<file path="config.mk">
export PLATFORM = asap7
export DESIGN_NAME = thermo_seq_decoder
export DESIGN_NICKNAME = d
export VERILOG_FILES = /design/src/rtl/thermo_seq_decoder.sv
export SDC_FILE = /design/constraint.sdc
export NUM_CORES = 1
export LEC_CHECK = 0
export ABC_AREA = 1
export BUFFER_PORTS_ARGS = -buffer_cell BUFx2_ASAP7_75t_R
export CORE_MARGIN = 1.5
export CORE_UTILIZATION = 30
export CORNER = TC
export DETAILED_ROUTE_END_ITERATION = 16
export PLACE_DENSITY = 0.5
export SLEW_MARGIN = 25
export SYNTH_ARGS = -nofsm -noshare
export SYNTH_HDL_FRONTEND = slang
export SYNTH_SLANG_ARGS = --single-unit
export TNS_END_PERCENT = 5
</file>
<file path="constraint.sdc">
# times in ps, capacitances in fF
create_clock -name clk -period 300 [get_ports clk]
set_input_delay 60 -clock clk [delete_from_list [all_inputs] [get_ports clk]]
set_output_delay 60 -clock clk [all_outputs]
set_load 1 [all_outputs]
</file>
<file path="src/rtl/thermo_seq_decoder.sv">
// ============================================================================
// Module   : thermo_seq_decoder
// Purpose  : Multi-cycle thermometer-to-binary decoder; scans a latched W-bit
//            code one bit per cycle, reports the low run length and flags
//            bubbles. Optional macro THERMO_EARLY_EXIT_EN ends the scan once
//            no ones remain.
// Revision : 1.0 - initial release
// ============================================================================
`default_nettype none

module thermo_seq_decoder #(
  parameter int K = 3,
  parameter int W = 7
) (
  input  logic         clk,
  input  logic         rst,
  input  logic         start,
  input  logic [W-1:0] code,
  output logic         busy,
  output logic         done,
  output logic [K-1:0] value,
  output logic         err
);

  localparam logic [K-1:0] c_LAST_IDX = K'(W - 1);
  localparam logic [K-1:0] c_MAX_CNT  = K'(W);

  typedef enum logic [1:0] {
    S_IDLE = 2'd0,
    S_SCAN = 2'd1,
    S_DONE = 2'd2
  } state_t;

  state_t       state_q;
  logic [W-1:0] shreg_q;
  logic [K-1:0] index_q;
  logic [K-1:0] count_q, count_d;
  logic         zero_seen_q, zero_seen_d;
  logic         bad_q, bad_d;
  logic         busy_q, done_q, err_q;
  logic [K-1:0] value_q;

  logic         w_cur_bit;
  logic         w_scan_exit;

  always_comb begin
    w_cur_bit   = shreg_q[index_q];
    count_d     = (w_cur_bit && !zero_seen_q && (count_q != c_MAX_CNT))
                  ? count_q + K'(1) : count_q;
    bad_d       = bad_q | (w_cur_bit & zero_seen_q);
    zero_seen_d = zero_seen_q | ~w_cur_bit;
`ifdef THERMO_EARLY_EXIT_EN
    // Current bit and everything above it zero: nothing left to count or flag.
    w_scan_exit = (index_q == c_LAST_IDX) || ((shreg_q >> index_q) == '0);
`else
    w_scan_exit = (index_q == c_LAST_IDX);
`endif
  end

  always_ff @(posedge clk) begin
    if (rst) begin
      state_q     <= S_IDLE;
      shreg_q     <= '0;
      index_q     <= '0;
      count_q     <= '0;
      zero_seen_q <= 1'b0;
      bad_q       <= 1'b0;
      busy_q      <= 1'b0;
      done_q      <= 1'b0;
      value_q     <= '0;
      err_q       <= 1'b0;
    end else begin
      case (state_q)
        S_IDLE: begin
          done_q <= 1'b0;
          if (start) begin
            shreg_q     <= code;
            index_q     <= '0;
            count_q     <= '0;
            zero_seen_q <= 1'b0;
            bad_q       <= 1'b0;
            busy_q      <= 1'b1;
            state_q     <= S_SCAN;
          end
        end
        S_SCAN: begin
          count_q     <= count_d;
          bad_q       <= bad_d;
          zero_seen_q <= zero_seen_d;
          index_q     <= index_q + K'(1);
          if (w_scan_exit) begin
            // Results are published from the final evaluation directly.
            busy_q  <= 1'b0;
            done_q  <= 1'b1;
            value_q <= count_d;
            err_q   <= bad_d;
            state_q <= S_DONE;
          end
        end
        S_DONE: begin
          done_q  <= 1'b0;
          state_q <= S_IDLE;
        end
        default: begin
          busy_q  <= 1'b0;
          done_q  <= 1'b0;
          state_q <= S_IDLE;
        end
      endcase
    end
  end

  assign busy  = busy_q;
  assign done  = done_q;
  assign value = value_q;
  assign err   = err_q;

endmodule

`default_nettype wire

</file>
==> results.cfg <==
[logic_synthesis]
synth-seq-cells = 23
yosys.area_share.simple_pct = 23.52
synth_xor_area_share_pct = 0
syn_inst = 144
synth_compound_area_share_pct = 27.81
synth_comb_area_leader = compound AO/OA/AOI/OAI gates
synthAdderAreaFrac_pct = 0
synth_ff_type = DFFHQNx1
synth-async-reset-ratio_pct = 0
synthesis.nets = 154
synth_warnings = 1
synth.avg_cell_area_um2 = 0.1252
synth_cell_type_count = 22
synth-seq-area-share_pct = 37.19
netlist_area_um2 = 18.04

[clocking]
clkTransAtPathRegs_ps = 39
tritoncts = built
clock-sinks = 23
cts-htree-levels = 1
post-cts-setup-buffers = 0
cts_root_buf = BUFx2
clk_path_buf_depth = 2
ctsResizeCount = 0
clock_latency_ps = 49
hold_buffers = 0
numCtsBuffers = 3

[critical_path]
path_depth = 9
cpLargestDelayFamily = flip-flops
end_kind = register
path_class = register to register
reg2reg_depth = 9
slowest_delay_ps = 87
critPathRequiredTime_ps = 334
path_max_fanout = 7
cp.arrival_ps = 301
startpoint_type = register
critPathSlowestCell = DFFHQNx1
crit_buf_inv = 1
cp_cell_sequence = BUFx3 -> NAND2x2 -> NOR2x2 -> NAND2x2 -> NAND2x1 -> OAI21x1 -> NAND2x1 -> OAI21x1 -> OAI21x1
critPathMostFrequentCell = OAI21x1

[global_routing]
grt_max_degree = 13
grt.overflow.total = 0
gr-usage-all-layers_pct = 3.344
grt_pass1_wl_um = 494
grt_pass1_vias = 1195

[cells_and_area]
num_antenna_cells = 0
fillers = 299
multiInputGateArea_um2 = 9.258
seqCellArea_um2 = 6.707
final_cell_mix = INVx1 (26), DFFHQNx1 (23), BUFx2 (19)
drive_above_1_share_pct = 31.29
syn_to_final_growth_pct = 14.96
fin_nets = 174
layout_commonest_cell = INVx1

[sta]
rsz0062_at_grt = false
relSlewSlack_pct = 67.00
finalCritPeriodShare_pct = 88.95
min_period_ps = 266.8
setup_viol = 0
slew_viol_final = 0
worst_slew_pin_slew_ps = 105.6
clock_skew_ps = 5.211
max_freq_mhz = 3748
fin_setup_tns_ps = 0
finalHoldViolations = 0

[floorplan]
die_area_um2 = 115.6
die_width_um = 10.75
initial_core_util_pct = 30.89
coreArea_um2 = 58.38
row_count = 28
io-pin-count = 16
die_h_um = 10.75

[placement]
io_buffer_count = 15
gp_congestion = 0.4793
dp_hpwl_um = 237.7

[hold_path]
hold-path-cell-count = 2
hp-class = primary input to register

[power]
power_w = 0.0001690
power.density_nw_per_um2 = 8153
vdd_ir_drop_max_v = 0.001947
cellLeakagePower_nw = 17.43

[drt]
drt_wl_total_um = 283
wl_per_cell_um = 1.292
vias_per_cell = 5.306
final_antenna_net_count = 0
vias = 1162
drc = 0
initialDrtViolationCount = 6
dr.pass1.iters = 2

[run_status]
outcome = finished, final reports clean

[job]
maxCapViolCount = 0
[cells by family (layout without fill, tap and decap cells)]
kind of cell           Yosys count  count (layout)
flip-flops                      23              23
buffers and inverters           33              52
AND/OR/NAND/NOR                 42              42
AO/OA/AOI/OAI                   46              46
[state kept, by name (all words and copies together) (netlist names)]
name and flops:
bad_q 1, busy 1, count_q 3, done 1, err 1, index_q 3, shreg_q 7, state_q 2
value 3, zero_seen_q 1
[synthesized netlist by cell type (3+ instances only)]
library cell	instances	area, um^2
INVx1	26	1.137
AOI21x1	9	1.050
OA211x2	6	0.6998
NAND2x2	3	0.4374
DFFHQNx1	23	6.707
OA21x2	8	0.8165
AND2x2	5	0.4374
AND3x1	3	0.2624
OR3x1	3	0.2624
OAI21x1	9	1.050
AO21x1	12	1.050
NOR2x1	11	0.9623
NAND2x1	11	0.9623
[routing by layer]
layer	wire, um	vias to the layer above	track usage [%]
M7	0	-	0
M6	0	0	0
M5	14	0	1.292
M4	15	15	1.283
M3	130	35	6.554
M2	122	613	7.152
M1	-	499	-
[worst paths after layout]
check,from,endpoint,slack (ps)
worst min-delay path,code[6],shreg_q[6]$_SDFFE_PP0P_,27
worst min register to register,bad_q$_SDFFE_PP0P_,bad_q$_SDFFE_PP0P_,57
worst max register to register,index_q[0]$_SDFFE_PP0P_,count_q[0]$_SDFFE_PP0P_,33
worst max-delay path,index_q[0]$_SDFFE_PP0P_,count_q[0]$_SDFFE_PP0P_,33
[through the flow]
stage | std cells | cell area, um^2 | util (%) | worst slack [ps] | hold slack, ps
2_1_floorplan | 144 | 18.04 | - | 66.77 | 55.63
3_3_place_gp | 215 | 20.44 | 35.02 | 38.65 | 57.58
3_5_place_dp | 215 | 20.44 | 35.02 | 36.98 | 58.60
4_1_cts | 219 | 20.73 | 35.51 | 32.98 | 25.12
5_1_grt | 219 | 20.73 | 35.51 | 20.31 | 23.85
6_report | 219 | 20.73 | 35.51 | 33.16 | 26.92
[cell type report]
cell class                 count  share of cell area [%]
inverter                      29                   6.751
clock buffer                   4                   1.406
multi-input combinational     88                   44.66
timing repair buffer          19                   6.962
tap                           56                   7.876
sequential                    23                   32.35
[where the power goes]
part           internal (W)  switching (W)  leakage [nW]
clock network     0.0000137      0.0000267         0.273
registers         0.0000944     0.00000415          5.12
logic             0.0000141      0.0000160          12.0
[worst register-to-register path: cells and delay by family (launching register included)]
kind | cells | stage delay [ps]
AO/OA/AOI/OAI | 3 | 51
flip-flops | 1 | 87
buffers and inverters | 1 | 37
AND/OR/NAND/NOR | 5 | 79
No activity file was read; power rests on OpenSTA's default activity.
